[src/rtl/program_loader.sv]
// Byte-stream program loader: writes a host byte stream into consecutive register_file addresses.
// Optional trailing two's-complement checksum byte when PROGRAM_LOADER_CHECKSUM_EN is defined.
module program_loader #(
    parameter int ADDR_W = 8,
    parameter int DATA_W = 8
) (
    input  logic              clk,
    input  logic              reset,
    input  logic              start,
    input  logic              abort,
    input  logic [ADDR_W-1:0] start_address,
    input  logic [7:0]        length,
    input  logic              in_valid,
    input  logic [DATA_W-1:0] in_data,
    output logic              in_ready,
    output logic [ADDR_W-1:0] mem_address,
    output logic [DATA_W-1:0] mem_data,
    output logic              mem_wr,
    output logic              busy,
    output logic              done,
    output logic              checksum_ok,
    output logic [1:0]        state_dbg
);

    // Handshake: a byte transfers on a rising edge where in_valid && in_ready;
    // in_ready depends only on state and abort, never on in_valid.
    typedef enum logic [1:0] {
        IDLE  = 2'd0,
        LOAD  = 2'd1,
`ifdef PROGRAM_LOADER_CHECKSUM_EN
        CHECK = 2'd2,
`endif
        DONE  = 2'd3
    } state_t;

    state_t            state;
    logic [ADDR_W-1:0] ptr;
    logic [8:0]        remaining;
    logic              accept;

`ifdef PROGRAM_LOADER_CHECKSUM_EN
    logic [DATA_W-1:0] sum;
    logic [DATA_W-1:0] sum_next;

    always_comb begin
        in_ready = 1'b0;
        if ((state == LOAD || state == CHECK) && !abort) in_ready = 1'b1;
    end

    assign sum_next = sum + in_data;
`else
    always_comb begin
        in_ready = 1'b0;
        if (state == LOAD && !abort) in_ready = 1'b1;
    end
`endif

    assign accept    = in_valid && in_ready;
    assign state_dbg = state;

    always_ff @(posedge clk or negedge reset) begin
        if (!reset) begin
            state       <= IDLE;
            ptr         <= '0;
            remaining   <= 9'd0;
            mem_address <= '0;
            mem_data    <= '0;
            mem_wr      <= 1'b0;
            busy        <= 1'b0;
            done        <= 1'b0;
            checksum_ok <= 1'b0;
`ifdef PROGRAM_LOADER_CHECKSUM_EN
            sum         <= '0;
`endif
        end else begin
            // Write strobe is a single-cycle pulse per accepted byte.
            mem_wr <= 1'b0;
            case (state)
                IDLE, DONE: begin
                    if (start) begin
                        ptr         <= start_address;
                        remaining   <= (length == 8'd0) ? 9'd256 : {1'b0, length};
                        done        <= 1'b0;
                        checksum_ok <= 1'b0;
                        busy        <= 1'b1;
                        state       <= LOAD;
`ifdef PROGRAM_LOADER_CHECKSUM_EN
                        sum         <= '0;
`endif
                    end
                end
                LOAD: begin
                    if (abort) begin
                        state <= IDLE;
                        busy  <= 1'b0;
                        done  <= 1'b0;
                    end else if (accept) begin
                        mem_address <= ptr;
                        mem_data    <= in_data;
                        mem_wr      <= 1'b1;
                        ptr         <= ptr + 1'b1;
                        remaining   <= remaining - 9'd1;
`ifdef PROGRAM_LOADER_CHECKSUM_EN
                        sum         <= sum_next;
                        if (remaining == 9'd1) state <= CHECK;
`else
                        if (remaining == 9'd1) begin
                            state       <= DONE;
                            busy        <= 1'b0;
                            done        <= 1'b1;
                            checksum_ok <= 1'b1;
                        end
`endif
                    end
                end
`ifdef PROGRAM_LOADER_CHECKSUM_EN
                CHECK: begin
                    // The check byte is consumed but never written to memory.
                    if (abort) begin
                        state <= IDLE;
                        busy  <= 1'b0;
                        done  <= 1'b0;
                    end else if (accept) begin
                        checksum_ok <= (sum_next == '0);
                        done        <= 1'b1;
                        busy        <= 1'b0;
                        state       <= DONE;
                    end
                end
`endif
                default: state <= IDLE;
            endcase
        end
    end

endmodule

[config.mk]
export PLATFORM = ihp-sg13g2
export DESIGN_NAME = program_loader
export DESIGN_NICKNAME = d
export VERILOG_FILES = /design/src/rtl/program_loader.sv
export SDC_FILE = /design/constraint.sdc
export NUM_CORES = 1
export LEC_CHECK = 0
export ABC_AREA = 1
export BUFFER_PORTS_ARGS = -buffer_cell sg13g2_buf_2
export CORE_MARGIN = 22
export CORE_UTILIZATION = 58
export CTS_BUF_LIST = sg13g2_buf_16
export DETAILED_ROUTE_END_ITERATION = 12
export GPL_TIMING_DRIVEN = 1
export PLACE_DENSITY_LB_ADDON = 0.08
export SKIP_LAST_GASP = 1
export SLEW_MARGIN = 10
export SYNTH_ARGS = -nofsm -noshare
export SYNTH_HDL_FRONTEND = slang
export SYNTH_SLANG_ARGS = --single-unit
[constraint.sdc]
create_clock -name clk -period 1.6 [get_ports clk]
set_input_delay 0.32 -clock clk [delete_from_list [all_inputs] [get_ports clk]]
set_output_delay 0.32 -clock clk [all_outputs]
set_load 0.01 [all_outputs]
==> metrics <==
status finished clean; # IOs 52; sequential fraction of the synthesis area 0.528; part of the power in the clock network 0.266; final setup violation count 0; Syn Area/Cell 15.7 um2; Starting Density 0.608; maximum number of pins on one net before global-route repair 9; CTS tree done; Clk Latency, worst-skew pair 160 ps; setup bufs post-CTS 0; Critical Path RT 1630 ps; Min-Delay Path Class reg2reg; I/O Buffers 51; overall global routing resource usage 0.0659; synthesized area 3620 um2; Worst setup EP type register; Final Hold Vio Count 0; Die ar. 15100 um2; Final nets 331; Final Cycle Share 0.771; H-Tree Level Count 3; final setup TNS 0 ps; vias in the first global route 1754; vias per inst 5.72; initial antenna violation count 0; Cell Int Power 0.00314 W; PostCTS Resize Cnt 0; RSZ-0062 raised after global routing false; crit-path max FO 8; # fillers 285; flops & latches, synth 39; Clock Path Buffers 2; grt total ovfl 0; maximum VDD drop 14.6 mV; via count 1722; Tmin final 1230 ps; Final HPWL DP 5450 um; Seq pwr share 0.484; Die W 123 um; R2R setup slack 370 ps; ANT nets after route 0; Rel. slew slack 0.903; die height 123 um; warnings from Yosys 1; commonest cells after routing, fill and taps aside buf_2 (52), nand2_1 (48), dfrbpq_1 (39); Net Sw Frac 0.255; Sink Count 39; clock-pin slew on the worst setup and hold paths 20 ps; drt wl/cell 23.6 um; Synth top area share 0.528; CORE AREA 5950 um2; Ant. Diodes 0; Power, Total 0.00422 W; Max Cap Viol 0; CP Class reg2reg; most common cell after layout, fill and taps aside buf_2; GP Congestion 0.524; share of cells above drive strength 1 0.229; count of different cell masters after synthesis 26; Synthesized Nets 259; post-synthesis cell count 230; max-fanout violation count 0; Fmax 811 MHz; Clock Skews 2.92 ps; row count 20; CTS buffer count 9; dominant cells by area after synthesis dfrbpq_1 (53%), nand2_1 (9.6%), a21oi_1 (5.3%); final wirelength 7090 um; Pwr per Cell Area 937 nW/um2; leakage dissipation 121 nW; Layout Utilization 0.757; Slew @ Worst Pin 244 ps; DRC viols 0; post-synth top area cell dfrbpq_1; P&R area growth vs syn 24.5%; Arr. time, crit path 1260 ps; Pre-antenna DRT Iters 4; First DRT Iteration DRCs 114; Root Buffer Master buf_16; first-pass GRT wire length 11200 um; P_sw 0.00108 W; tap cells 0; Comb power frac 0.250; max-slew violations 0; Hold-fix buffers, CTS 0; CP startpoint kind register
## power by group through the flow
stage	Clock [W]	Combinational, W	Sequential (W)
2_1_floorplan	0	0.000666	0.00205
4_1_cts	0.00114	0.00107	0.00204
3_5_place_dp	0	0.00105	0.00204
6_report	0.00112	0.00106	0.00204
3_3_place_gp	0	0.00104	0.00204
5_1_grt	0.00118	0.00119	0.00207
## worst max-delay path, cell delays in order, from the launching register on
cell and delay (ps):
dfrbpq_1 210, inv_2 50, nand2_2 90, nor3_2 220, nor2_2 160, inv_2 110
buf_1 130, nand2_1 60, a22oi_1 70
## synth_stat cells
library cell / count
nand2_1: 48
dfrbpq_1: 39
inv_1: 24
a21oi_1: 21
nor2_1: 21
nand3_1: 16
mux2_1: 9
o21ai_1: 8
nand2b_1: 6
nor3_1: 6
nor2b_1: 4
a22oi_1: 3
buf_8: 3
nand4_1: 3
nor3_2: 3
a21o_1: 2
buf_1: 2
buf_4: 2
inv_2: 2
nor2_2: 2
and2_1: 1
nand2_2: 1
nand3b_1: 1
nor4_1: 1
or2_1: 1
xnor2_1: 1
## flip-flops by register name (all words and copies together), names as in the netlist
| name | flops |
|---|---|
| remaining | 9 |
| mem_address | 8 |
| mem_data | 8 |
| ptr | 8 |
| state_dbg | 2 |
| busy | 1 |
| checksum_ok | 1 |
| done | 1 |
| mem_wr | 1 |
## metrics by stage
step	cells	hold WS, ps	instance area, um2	worst slack (ps)
3_5_place_dp	291	279	4090	299
4_1_cts	301	286	4500	371
2_1_floorplan	230	275	3620	618
6_report	301	282	4500	366
5_1_grt	301	308	4500	221
3_3_place_gp	291	276	4090	355
## logic make-up (layout without fill, tap and decap cells)
kind of cell | count (synthesis) | after routing | synth area share
buffers and inverters | 33 | 104 | 0.0718
muxes | 9 | 9 | 0.0452
and+or+nand+nor | 114 | 114 | 0.262
AOI/OAI and AO/OA | 34 | 34 | 0.0888
xor gates and xnor gates | 1 | 1 | 0.00401
DFF | 39 | 39 | 0.528
## final timing paths
check,from,endpoint,cells after the start
worst max-delay path,state_dbg[1],ptr[3],8
worst min-delay path,done,done,2
worst max register to register,state_dbg[1],ptr[3],8
worst min register to register,done,done,2
max in group asynchronous,reset,mem_address[0],3
min in group asynchronous,reset,ptr[6],1
## metal layers
metal	routed length (um)	up-vias	track usage
Metal5	0	-	0
Metal4	101	0	0
Metal3	3020	27	0.0980
Metal2	3970	772	0.175
Metal1	-	923	-
## final cells by class
| class | count | area [um2] | share of cell area |
|---|---|---|---|
| sequential | 39 | 1910 | 0.424 |
| multi-input combinational | 158 | 1450 | 0.321 |
| timing repair buffer | 68 | 588 | 0.131 |
| clock buffer | 9 | 408 | 0.0907 |
| inverter | 26 | 145 | 0.0322 |
| clock inverter | 1 | 5.44 | 0.00121 |
No activity file was read; power rests on OpenSTA's default activity.
